<file path="config.mk">
export PLATFORM = ihp-sg13g2
export DESIGN_NAME = game_frame_timer_flat
export DESIGN_NICKNAME = d
export VERILOG_FILES = /design/src/rtl/game_frame_timer_pkg.sv /design/src/rtl/game_frame_timer_if.sv /design/src/rtl/game_frame_timer_frame_skip_counter.sv /design/src/rtl/game_frame_timer.sv /design/src/flat_wrapper.sv
export SDC_FILE = /design/constraint.sdc
export NUM_CORES = 1
export LEC_CHECK = 0
export BUFFER_PORTS_ARGS = -buffer_cell sg13g2_buf_2
export CORE_ASPECT_RATIO = 1.25
export CORE_UTILIZATION = 50
export DETAILED_ROUTE_END_ITERATION = 12
export GPL_ROUTABILITY_DRIVEN = 0
export HOLD_SLACK_MARGIN = 0.12
export PLACE_DENSITY = 0.77
export SYNTH_ARGS = -nofsm -noshare
export SYNTH_HDL_FRONTEND = slang
export SYNTH_SLANG_ARGS = --single-unit
</file>
<file path="constraint.sdc">
create_clock -name clk -period 2.3 [get_ports clk]
set_input_delay 0.23 -clock clk [delete_from_list [all_inputs] [get_ports clk]]
set_output_delay 0.23 -clock clk [all_outputs]
set_load 0.05 [all_outputs]
</file>
<file path="src/rtl/game_frame_timer_pkg.sv">
// Shared constants, types and the wrap-or-increment rule for the game frame timer.
package game_frame_timer_pkg;

    localparam int CYCLES_PER_FRAME_60HZ = 833333;
    localparam int CYCLE_W               = 20;
    localparam int FRAME_W               = 4;

    typedef logic [CYCLE_W-1:0] cycle_t;
    typedef logic [FRAME_W-1:0] frame_t;

    // ">=" rather than "==" so a limit lowered below the current count still wraps to 0.
    function automatic frame_t next_frame_count(input frame_t count, input frame_t limit);
        return (count >= limit) ? '0 : count + frame_t'(1);
    endfunction

endpackage

</file>
<file path="src/rtl/game_frame_timer_if.sv">
// Control and status bundle between the frame timer and the game logic that consumes its ticks.
interface game_frame_timer_if;
    import game_frame_timer_pkg::*;

    logic   enable;
    frame_t skip;
    cycle_t cycle_count;
    frame_t frame_count;
    frame_t obs_frame_count;
    logic   frame_tick;
    logic   obs_tick;

    modport master (
        output enable, skip,
        input  cycle_count, frame_count, obs_frame_count, frame_tick, obs_tick
    );

    modport slave (
        input  enable, skip,
        output cycle_count, frame_count, obs_frame_count, frame_tick, obs_tick
    );
endinterface

</file>
<file path="src/rtl/game_frame_timer_frame_skip_counter.sv">
// Frame counter that advances once per frame wrap and returns to 0 after reaching its skip limit.
module frame_skip_counter
    import game_frame_timer_pkg::*;
(
    input  logic   clk,
    input  logic   resetn,
    input  logic   enable,
    input  logic   wrap_en,
    input  frame_t skip,
    output frame_t count
);

    always_ff @(posedge clk) begin
        if (!resetn) begin
            count <= '0;
        end else if (enable && wrap_en) begin
            count <= next_frame_count(count, skip);
        end
    end

endmodule

</file>
<file path="src/rtl/game_frame_timer.sv">
// Frame-rate timer: a cycle down-counter defines frames, two skip counters divide them into ticks.
module game_frame_timer
    import game_frame_timer_pkg::*;
#(
    parameter int CYCLES_PER_FRAME = CYCLES_PER_FRAME_60HZ,
    parameter int FRAME_SKIP       = 1
) (
    input  logic              clk,
    input  logic              resetn,
    game_frame_timer_if.slave bus
);

    localparam cycle_t RELOAD     = cycle_t'(CYCLES_PER_FRAME - 1);
    localparam frame_t FIXED_SKIP = frame_t'(FRAME_SKIP);

    cycle_t cycle_count;
    frame_t frame_count;
    frame_t obs_frame_count;
    logic   frame_wrap;

    assign frame_wrap = (cycle_count == '0);

    always_ff @(posedge clk) begin
        if (!resetn) begin
            cycle_count <= RELOAD;
        end else if (bus.enable) begin
            cycle_count <= frame_wrap ? RELOAD : cycle_count - cycle_t'(1);
        end
    end

    frame_skip_counter u_frame_counter (
        .clk     (clk),
        .resetn  (resetn),
        .enable  (bus.enable),
        .wrap_en (frame_wrap),
        .skip    (FIXED_SKIP),
        .count   (frame_count)
    );

    frame_skip_counter u_obs_counter (
        .clk     (clk),
        .resetn  (resetn),
        .enable  (bus.enable),
        .wrap_en (frame_wrap),
        .skip    (bus.skip),
        .count   (obs_frame_count)
    );

    // Ticks decode the last cycle before the wrap so consumers see them one cycle ahead of the frame edge.
    always_comb begin
        bus.frame_tick = resetn && bus.enable && (frame_count == '0) && (cycle_count == cycle_t'(1));
        bus.obs_tick   = resetn && bus.enable && (obs_frame_count == '0) && (cycle_count == cycle_t'(1));
    end

    assign bus.cycle_count     = cycle_count;
    assign bus.frame_count     = frame_count;
    assign bus.obs_frame_count = obs_frame_count;

endmodule

</file>
<file path="src/flat_wrapper.sv">
// flat-port wrapper written by rule: the top's interface ports become plain ports
module game_frame_timer_flat import game_frame_timer_pkg::*;
#(
    parameter int CYCLES_PER_FRAME = CYCLES_PER_FRAME_60HZ,
    parameter int FRAME_SKIP       = 1
)
  (clk, resetn, bus_enable, bus_skip, bus_cycle_count, bus_frame_count, bus_obs_frame_count, bus_frame_tick, bus_obs_tick);
  game_frame_timer_if bus_i ();
  input  logic clk;
  input  logic resetn;
  input wire logic [$bits(bus_i.enable)-1:0] bus_enable;
  input wire logic [$bits(bus_i.skip)-1:0] bus_skip;
  output wire logic [$bits(bus_i.cycle_count)-1:0] bus_cycle_count;
  output wire logic [$bits(bus_i.frame_count)-1:0] bus_frame_count;
  output wire logic [$bits(bus_i.obs_frame_count)-1:0] bus_obs_frame_count;
  output wire logic [$bits(bus_i.frame_tick)-1:0] bus_frame_tick;
  output wire logic [$bits(bus_i.obs_tick)-1:0] bus_obs_tick;
  assign bus_i.enable = bus_enable;
  assign bus_i.skip = bus_skip;
  assign bus_cycle_count = bus_i.cycle_count;
  assign bus_frame_count = bus_i.frame_count;
  assign bus_obs_frame_count = bus_i.obs_frame_count;
  assign bus_frame_tick = bus_i.frame_tick;
  assign bus_obs_tick = bus_i.obs_tick;
  game_frame_timer #(.CYCLES_PER_FRAME(CYCLES_PER_FRAME), .FRAME_SKIP(FRAME_SKIP)) u_core (.clk(clk), .resetn(resetn), .bus(bus_i));
endmodule
</file>
* After elaboration in Yosys (flattened, before gate mapping)
Index checks and enable logic that the tools add are counted.
** Word-level totals
- Flip-flop bits (word level) :: 28
- Input bits :: 7
- Output and inout bits :: 30
- Logic and storage cells :: 21
** Cells by class
- Add/subtract/negate cells :: 3
- Order comparisons :: 2
- Equality and inequality tests :: 1
- Muxes and demuxes :: 3
- Reduce and logical (&&, ||, !) cells :: 9
** Operator list (number)
- equality test 20 x 1 -> 1 bit, second input constant :: 1
- zero test 20 bit :: 1
- two-way mux 20 bit :: 1
- subtractor 20 x 1 -> 20 bit, second input constant :: 1
- adder 4 x 1 -> 4 bit, second input constant :: 2
- zero test 4 bit :: 2
- two-way mux 4 bit :: 2
- logical AND 1 bit :: 6
- >= comparator 4 x 1 -> 1 bit, second input constant :: 1
- >= comparator 4 bit :: 1

* Depth between registers and ports, before layout
Gate-level depths: netlist of run 1.
- Depth after elaboration :: 3
- Depth in mapped cells :: 6
- Depth with buffers taken out :: 5

* Hierarchy
Synthesis of run 1 repeated with hierarchy kept, for this count alone.
** Second synthesis, totals
- Cells, all modules :: 177
- Area, all modules :: 2864.9 um2
** Modules (own cells, without submodules)
- game_frame_timer :: instances 1, cells each 107, area an instance 1870.6 um2, sequential area each 979.8 um2
- frame_skip_counter :: instances 2, cells each 35, area an instance 497.1 um2, sequential area each 196.0 um2

* Worst setup path after synthesis of run 1
No wires, ideal clock.
- Path kind :: register to output
- Start point :: register u_core.cycle_count[3], in the netlist u_core.bus.cycle_count[3]
- End point :: output port bus_obs_tick
- Arrival time :: 1.420 ns
- Data required time :: 2.070 ns
- Path slack :: 0.650 ns
- Cell stages (with the launch flop) :: 5
- Buffers on the path :: 0
- Path through :: dfrbpq_1 nor4_2 nand4_1 or2_1 nor3_1
** Between the ends
- Word-level cells in the longest chain between the ends :: 2
** Ends and longest elaborated chain
- start, declared :: RTL line game_frame_timer.sv:16 : cycle_t cycle_count;
- start signal, assigned :: RTL line game_frame_timer.sv:27 : cycle_count <= frame_wrap ? RELOAD : cycle_count - cycle_t'(1);
- equality test 20 x 1 -> 1 bit :: RTL line game_frame_timer.sv:52 : bus.obs_tick = resetn && bus.enable && (obs_frame_count == '0) && (cycle_count == cycle_t'(1));
- logical AND 1 bit :: RTL line game_frame_timer.sv:52
- end, declared :: RTL line flat_wrapper.sv:17 : output wire logic [$bits(bus_i.obs_tick)-1:0] bus_obs_tick;
No other way between the ends.

* Final worst setup path of run 1
Ends and elaborated chain as after synthesis.

==> metrics.cfg, run 1 <==
[status]
status=complete, no violations

[final_layout]
regArea_mm2=0.00122
layout-drive-gt1-share_pct=20.4
final_util_pct=64.3
antenna_cells=0
area.growth.synth_to_final_pct=22.4
multi_input_area_mm2=0.00115
fill_cells=273
stdcell_area_mm2=0.00304
fin_nets=222

[worst_setup_path]
critical_path_class=flip-flop to output port
worst_setup_path_start_kind=flip-flop
slowest_stage=nor4_2
timing.critical_path.fanout_max=6
worstPathRequired_ps=2070
path_cells=nor4_2, nand4_1, or2_1, nor3_1, buf_2
cpLargestDelayFamily=simple AND/OR/NAND/NOR gates
cp_num_buf_inv=1
cp.arrival_ps=1390
cp-end-kind=output port
cp_slowest_stage_delay_ps=260

[clock_network]
cts_sinks=25
postCtsResizedCells=0
cts_setup_buffers=0
clk_latency_ps=190
clk_pin_slew_worst_paths_ps=50
root_buffer=buf_4
cts_tree=built
holdBufCountCts=0
clock_path_buffers=2
cts_buffers=5
htree_levels=2

[logic_synthesis]
synth_top_cell_by_area=dfrbpq_1
yosysWarnings=1
yosysMostFrequentCell=dfrbpq_1
synth_xor_area_share_pct=5.85
synthSimpleGateAreaFrac_pct=31.2
synth_top_area_share_pct=49.4
ys_ff_latch=25
seq_area_frac_synth_pct=49.4
synthTopCellsByArea=dfrbpq_1, nor2_1, nand2_1
synth_compound_gate_area_share_pct=7.17
post_synth_mux_area_share_pct=2.19
postSynthAreaPerCell_um2=16.4
syn_area_mm2=0.00248
synth_common_cells=dfrbpq_1, nor2_1, nand2_1, nor3_1, o21ai_1
netlist_instances=151
synth_ff_type=dfrbpq_1
synth_comb_area_leader=simple AND/OR/NAND/NOR gates
synth_cell_types=32

[route]
drt_pass1_iterations=4
num_vias=1176
drc=0
wire_per_inst_um=21.0
drt-total-wl_um=4540
metal2_length_um=2600
wl_metal4_um=94
wl_metal3_um=1850
ant_nets=0
drt_iter0_drc=63
via_per_inst=5.44
highest_layer=Metal4

[timing]
rsz0062_at_grt=no
fin_skew_ps=2.83
fin_tns_setup_ps=0
finalMaxSlewViolations=0
finalSetupViolCount=0
slew_headroom_pct=86.9
final-hold-violation-count=0
fin_hold_ws_ps=223
period_minus_slack_ps=1620
fmax_mhz=617
drv_fanout=0
worstMarginPinSlew_ps=329
post-route-period-util_pct=70.4

[placed_design]
port_buffers=33
placed_area_mm2=0.00295
dp_hpwl_um=3640

[worst_hold_path]
hp-class=primary input to flip-flop

[global_route]
grt_first_pass_wirelength_um=7210
grt_max_degree=9
grt_use_total_pct=5.97
antenna_found_initial=0
grt_pass1_vias=1192
grt_overflow_total=0

[floorplanning]
fp.dieH_um=114
rows=20
core_area_mm2=0.00472
die_area_mm2=0.0111
start_util_pct=52.6
io_pins=37
die_w_um=98.0
n_tap_cell=0

[pwr]
powerDensity_mw_per_mm2=264
power_leakage_nw=111
total_power_mw=0.801
vdd_drop_max_mv=1.41

[job]
drv_cap=0

-- cells in the final DEF, fill, tap and decap left out --
master | synthesis | routed
buf_2 | 0 | 33
dfrbpq_1 | 25 | 25
tiehi | 1 | 25
nor2_1 | 14 | 14
nand2_1 | 12 | 12
inv_1 | 7 | 10
nor3_1 | 9 | 9
o21ai_1 | 8 | 8
xnor2_1 | 6 | 6
nand2b_1 | 6 | 6
a21oi_1 | 6 | 6
nand3_1 | 5 | 5
nand4_1 | 5 | 5
nor4_1 | 5 | 5
buf_4 | 1 | 5
or2_1 | 4 | 4
xor2_1 | 4 | 4
nor2b_1 | 4 | 4
or4_1 | 3 | 3
mux2_1 | 3 | 3
nand3b_1 | 3 | 3
tielo | 1 | 3
buf_1 | 4 | 3
nor4_2 | 2 | 2
or3_1 | 2 | 2
a221oi_1 | 2 | 2
and3_1 | 2 | 2
a22oi_1 | 2 | 2
nor2b_2 | 1 | 1
and2_1 | 1 | 1
or2_2 | 1 | 1
inv_2 | 1 | 1
or3_2 | 1 | 1
-- flip-flops by register name, indices dropped and copies added, names as in the netlist --
register	cells
u_core.u_obs_counter.count	4
u_core.u_frame_counter.count	1
u_core.bus.cycle_count	20
-- power by group --
group          total [mW]  switching, mW  internal [mW]
registers           0.573        0.00521          0.568
logic              0.0500         0.0363         0.0138
clock network       0.178         0.0940         0.0843
-- metal layers --
metal	vias up	track usage [%]
Metal1	645	-
Metal4	0	0
Metal2	505	16.2
Metal3	26	8.71
Metal5	-	0
-- through the flow --
stage | instances | setup slack (ps)
floorplan | 177 | 650
global placement | 208 | 897
detailed placement | 208 | 825
CTS | 216 | 671
global route | 216 | 493
finish | 216 | 680
-- path summary, 6_finish.rpt --
path	start	endpoint	slack, ps	depth (start not counted)
max	u_core.bus.cycle_count[3]$_SDFFE_PN0P_	bus_obs_tick	680	5
min	resetn	u_core.bus.cycle_count[12]$_SDFFE_PN1P_	220	2
max reg2reg	u_core.bus.cycle_count[9]$_SDFFE_PN1P_	u_core.u_obs_counter.count[2]$_SDFFE_PN0P_	840	5
min reg2reg	u_core.u_obs_counter.count[3]$_SDFFE_PN0P_	u_core.u_obs_counter.count[3]$_SDFFE_PN0P_	350	2
-- area by class of cell --
| class | instances | area share, % |
|---|---|---|
| multi-input cells | 111 | 38.0 |
| inverters | 8 | 1.49 |
| tie cells | 28 | 6.69 |
| clock inverters | 3 | 0.538 |
| repair buffers | 36 | 10.6 |
| flip-flops and latches | 25 | 40.3 |
| clock buffers | 5 | 2.39 |
-- kinds of logic (layout without fill, tap and decap cells) --
family / after synthesis / count (layout)
AOI/OAI and AO/OA: 18 / 18
xor gates and xnor gates: 10 / 10
buffers and inverters: 13 / 52
DFF: 25 / 25
muxes: 3 / 3
other: 2 / 28
and+or+nand+nor: 80 / 80
(Power assumes the default switching activity.)
==> run 2: changes to the inputs <==
- clock period: 2.3 -> 1.6 ns (I/O delays scaled with it)
==> metrics.cfg, run 2 (synthesis results as in run 1) <==
[placed_design]
placed_area_mm2=0.00297  ; +0.74%
dp_hpwl_um=3860  ; +6.2%
port_buffers=33  ; unchanged

[clock_network]
htree_levels=2  ; unchanged
clk_pin_slew_worst_paths_ps=50  ; about the same
cts_sinks=25  ; unchanged
cts_buffers=5  ; unchanged
cts_tree=built
root_buffer=buf_4
clk_latency_ps=190  ; about the same
clock_path_buffers=2  ; unchanged

[floorplanning]
io_pins=37  ; unchanged
die_w_um=98.0  ; unchanged
rows=20  ; unchanged
core_area_mm2=0.00472  ; unchanged
die_area_mm2=0.0111  ; unchanged
start_util_pct=52.6  ; unchanged
fp.dieH_um=114  ; unchanged
n_tap_cell=0  ; unchanged

[worst_setup_path]
critical_path_class=flip-flop to output port
worst_setup_path_start_kind=flip-flop
path_cells=nor4_2, nand4_1, or2_1, nor3_1, buf_4
slowest_stage=nor4_2
r2r-end=u_core.u_obs_counter.count[2]$_SDFFE_PN0P_
reg2regPathDepth=6  ; +1
cp.arrival_ps=1330  ; -60 ps
timing.critical_path.fanout_max=5  ; -1
cp-end-kind=output port
rrSetupSlack_ps=220  ; -620 ps
cp_slowest_stage_delay_ps=240  ; -20 ps
cpLargestDelayFamily=simple AND/OR/NAND/NOR gates
worstPathRequired_ps=1440  ; -630 ps
cp_num_buf_inv=1  ; unchanged
r2r-start=u_core.bus.cycle_count[4]$_SDFFE_PN1P_

[final_layout]
final_cell_mix=buf_2, dfrbpq_1, tiehi
fill_cells=261  ; -4.4%
area.growth.synth_to_final_pct=24.9
fin_nets=230  ; +3.6%
top_regs=u_core.bus.cycle_count x20, u_core.u_obs_counter.count x4, u_core.u_frame_counter.count x1
mostFrequentLayoutCell=buf_2
layout-drive-gt1-share_pct=19.6  ; -0.73 points
antenna_cells=0  ; unchanged
stdcell_area_mm2=0.00310  ; +2.1%
largest_reg_flops=20  ; unchanged
regMostFlops=u_core.bus.cycle_count

[global_route]
grt_max_degree=9  ; unchanged
antenna_found_initial=0  ; unchanged
grt_pass1_vias=1286  ; +7.9%
grt_first_pass_wirelength_um=7910  ; +9.6%
grt_overflow_total=0  ; unchanged
grt_use_total_pct=6.48  ; +0.51 points

[route]
wl_metal4_um=79  ; -16%
wire_per_inst_um=21.3  ; +1.1%
drt-total-wl_um=4760  ; +4.8%
drc=0  ; unchanged
via_per_inst=5.53  ; +1.6%
wl_metal3_um=1930  ; +4.5%
num_vias=1239  ; +5.4%
drt_iter0_drc=52  ; -17%
metal2_length_um=2750  ; +5.8%
ant_nets=0  ; unchanged
drt_pass1_iterations=4  ; unchanged

[timing]
fmax_mhz=672
slew_headroom_pct=89.4  ; +2.5 points
period_minus_slack_ps=1490
worstMarginPinSlew_ps=267  ; -62.1 ps
post-route-period-util_pct=93.0
finalMaxSlewViolations=0  ; unchanged
drv_fanout=0  ; unchanged
finalSetupViolCount=0  ; unchanged
fin_tns_setup_ps=0  ; unchanged
rsz0062_at_grt=no
final-hold-violation-count=0  ; unchanged
fin_skew_ps=3.96  ; +1.14 ps

[pwr]
total_power_mw=1.15  ; +44%
power_leakage_nw=111  ; -0.82%
powerDensity_mw_per_mm2=372  ; +41%
vdd_drop_max_mv=4.95  ; +250%

[worst_hold_path]
hp-class=primary input to flip-flop
min_to=u_core.bus.cycle_count[0]$_SDFFE_PN0P_
worstHoldPathCells=4  ; +2
worstHoldStart=bus_enable

[job]
drv_cap=0  ; unchanged

[status]
status=complete, no violations

## run 2: what timing repair did
action / 4_1_cts / 5_1_grt
setup endpoints to repair: 0 / 2
gates resized for setup: 0 / 1
hold buffers: 0 / 0
setup buffers: 0 / 5
endpoints found under the hold margin: 0 / 0
## run 2: layout make-up
type	count	area, um^2	area share [%]
clock buffers	5	72.6	2.34
clock inverters	3	16.3	0.527
inverters	8	45.4	1.46
multi-input cells	111	1150	37.2
flip-flops and latches	25	1220	39.5
tie cells	28	203	6.56
repair buffers	44	385	12.4
## run 2: power by group
group	switching, mW	total (mW)	internal, mW
Sequential	0.00822	0.824	0.816
Clock	0.133	0.254	0.121
Combinational	0.0535	0.0743	0.0208
Total	0.194	1.15	0.958
## run 2: through the flow
stage	utilization, %	cells	hold WS [ps]	setup WS [ps]
finish	65.7	224	208	112
global route	65.7	224	209	19.6
CTS	64.8	219	192	35.0
detailed placement	62.9	211	338	255
global placement	62.9	211	337	316
floorplan	-	177	247	19.9
## run 2: how the worst max path moves through the flow
stage	startpoint	end	cells past startpoint
finish	u_core.bus.cycle_count[4]$_SDFFE_PN1P_	bus_obs_tick	5
global route	u_core.bus.cycle_count[4]$_SDFFE_PN1P_	bus_obs_tick	5
CTS	u_core.bus.cycle_count[3]$_SDFFE_PN0P_	bus_obs_tick	5
detailed placement	u_core.bus.cycle_count[3]$_SDFFE_PN0P_	bus_obs_tick	5
global placement	u_core.bus.cycle_count[9]$_SDFFE_PN1P_	u_core.bus.cycle_count[16]$_SDFFE_PN0P_	6
floorplan	u_core.bus.cycle_count[3]$_SDFFE_PN0P_	bus_obs_tick	4
## run 2: per-layer routing
layer	share of wire (%)	up-vias	GRT usage (%)
Metal1	-	664	-
Metal2	58	556	18.0
Metal3	41	19	9.12
Metal4	1.7	0	0
Metal5	0	-	0
## run 2: worst min-delay path: stages
cell     delay [ps]
buf_2            90
nor2b_1          40
a21oi_1          50
nor2_1           30
==> run 3: changes to the inputs <==
- CORE_UTILIZATION: 50 -> 25
- PLACE_DENSITY: 0.77 -> not set
==> metrics.cfg, run 3 (synthesis results as in run 1) <==
[status]
status=complete, no violations

[route]
wl_metal4_um=61  ; -23%
num_vias=1183  ; -4.5%
via_per_inst=5.38  ; -2.8%
drt_iter0_drc=83  ; +60%
wl_metal3_um=2220  ; +15%
drc=0  ; unchanged
metal2_length_um=2720  ; -1.1%
drt_pass1_iterations=4  ; unchanged
drt-total-wl_um=5000  ; +5.1%
wire_per_inst_um=22.7  ; +7.0%
ant_nets=0  ; unchanged

[timing]
final-hold-violation-count=0  ; unchanged
rsz0062_at_grt=no
fin_hold_ws_ps=181  ; -27.4 ps
post-route-period-util_pct=91.4  ; -1.5 points
finalSetupViolCount=0  ; unchanged
drv_fanout=0  ; unchanged
period_minus_slack_ps=1460  ; -24.8 ps
worstMarginPinSlew_ps=237  ; -29.4 ps
finalMaxSlewViolations=0  ; unchanged
fin_skew_ps=5.10  ; +1.13 ps
setup_slack_ps=137  ; +24.8 ps
fin_tns_setup_ps=0  ; unchanged
fmax_mhz=684  ; +1.7%
slew_headroom_pct=90.5  ; +1.2 points

[placed_design]
dp_hpwl_um=3960  ; +2.6%
port_buffers=33  ; unchanged
pre_cts_slack_ps=233  ; -22.3 ps

[worst_setup_path]
cpLargestDelayFamily=simple AND/OR/NAND/NOR gates
cp_slowest_stage_delay_ps=230  ; about the same
slowest_stage=dfrbpq_1
cp_num_buf_inv=1  ; unchanged
critical_path_class=flip-flop to output port
timing.critical_path.fanout_max=6  ; +1
worst_setup_path_start_kind=flip-flop
cp-end-kind=output port
worstPathRequired_ps=1440  ; about the same
cp.arrival_ps=1300  ; -30 ps
path_cells=nor4_2, nand4_1, or2_1, nor3_1, buf_2

[clock_network]
cts_buffers=5  ; unchanged
cts_tree=built
cts_sinks=25  ; unchanged
clk_latency_ps=200  ; about the same
clk_pin_slew_worst_paths_ps=40  ; about the same
clock_path_buffers=2  ; unchanged
htree_levels=2  ; unchanged
root_buffer=buf_4

[final_layout]
final_cell_mix=buf_2, dfrbpq_1, tiehi
layout-drive-gt1-share_pct=20.5  ; +0.81 points
top_regs=u_core.bus.cycle_count x20, u_core.u_obs_counter.count x4, u_core.u_frame_counter.count x1
fill_cells=666  ; +160%
largest_reg_flops=20  ; unchanged
regMostFlops=u_core.bus.cycle_count
fin_nets=226  ; -1.7%
antenna_cells=0  ; unchanged
mostFrequentLayoutCell=buf_2
area.growth.synth_to_final_pct=23.7

[pwr]
comb_power_share_pct=6.4  ; about the same
power_leakage_nw=424  ; +280%
total_power_mw=1.16  ; +0.30%
seqPwrFrac_pct=71.2  ; -0.3 points
p_sw_mw=0.198  ; +1.8%
p_int_mw=0.958  ; about the same
p_sw_share_pct=17.1  ; +0.25 points
vdd_drop_max_mv=2.13  ; -57%
p_clk_share_pct=22.4  ; +0.4 points
powerDensity_mw_per_mm2=377  ; +1.3%

[floorplanning]
die_w_um=124  ; +27%
n_tap_cell=0  ; unchanged
fp.dieH_um=146  ; +29%
rows=29  ; +45%
io_pins=37  ; unchanged
start_util_pct=25.5  ; -27 points
core_area_mm2=0.00973  ; +110%
die_area_mm2=0.0182  ; +63%

[global_route]
grt_first_pass_wirelength_um=7880  ; -0.37%
antenna_found_initial=0  ; unchanged
grt_overflow_total=0  ; unchanged
grt_max_degree=9  ; unchanged
grt_use_total_pct=3.98  ; -2.5 points
grt_pass1_vias=1228  ; -4.5%

[worst_hold_path]
hp-class=primary input to flip-flop

[job]
drv_cap=0  ; unchanged

[run 3: area by class of cell]
cell class | count | area, um^2 | share of cell area (%)
clock buffer | 5 | 72.6 | 2.37
clock inverter | 3 | 16.3 | 0.532
inverter | 8 | 45.4 | 1.48
multi-input combinational | 111 | 1160 | 37.7
sequential | 25 | 1220 | 39.9
tie | 28 | 203 | 6.62
timing repair buffer | 40 | 350 | 11.4
[run 3: final timing paths]
kind                                                      from                                      endpoint  slack [ps]  cells after the start
hold reg to reg   u_core.u_frame_counter.count[0]$_SDFFE_PN0P_  u_core.u_frame_counter.count[0]$_SDFFE_PN0P_         350                      2
setup reg to reg       u_core.bus.cycle_count[10]$_SDFFE_PN1P_       u_core.bus.cycle_count[16]$_SDFFE_PN0P_         330                      6
hold / removal                                          resetn       u_core.bus.cycle_count[18]$_SDFFE_PN1P_         180                      2
setup / recovery        u_core.bus.cycle_count[3]$_SDFFE_PN0P_                                  bus_obs_tick         140                      5
[run 3: timing repair]
| action | CTS | global route |
|---|---|---|
| setup buffers | 0 | 1 |
| endpoints found under the setup margin | 0 | 2 |
| resized for setup | 0 | 1 |
| hold buffers | 0 | 0 |
[run 3: layer usage]
layer   vias up  GRT usage (%)  part of all wire, %
Metal5        -              0                    0
Metal4        0              0                  1.2
Metal3        8           6.42                   44
Metal2      520           9.95                   54
Metal1      655              -                    -
[run 3: power by group through the flow]
stage                     combinational, mW  sequential (mW)  clock [mW]
after detailed placement             0.0741            0.833           0
after CTS                            0.0744            0.822       0.275
after floorplan                      0.0366            0.847           0
final                                0.0744            0.822       0.259
after global placement               0.0734            0.833           0
after global routing                 0.0832            0.822       0.297
[run 3: stage by stage]
stage	utilization [%]	cells	area, um^2
floorplan	-	177	2670
global placement	30.5	211	2970
detailed placement	30.5	211	2970
CTS	31.4	219	3060
global route	31.5	220	3070
finish	31.5	220	3070
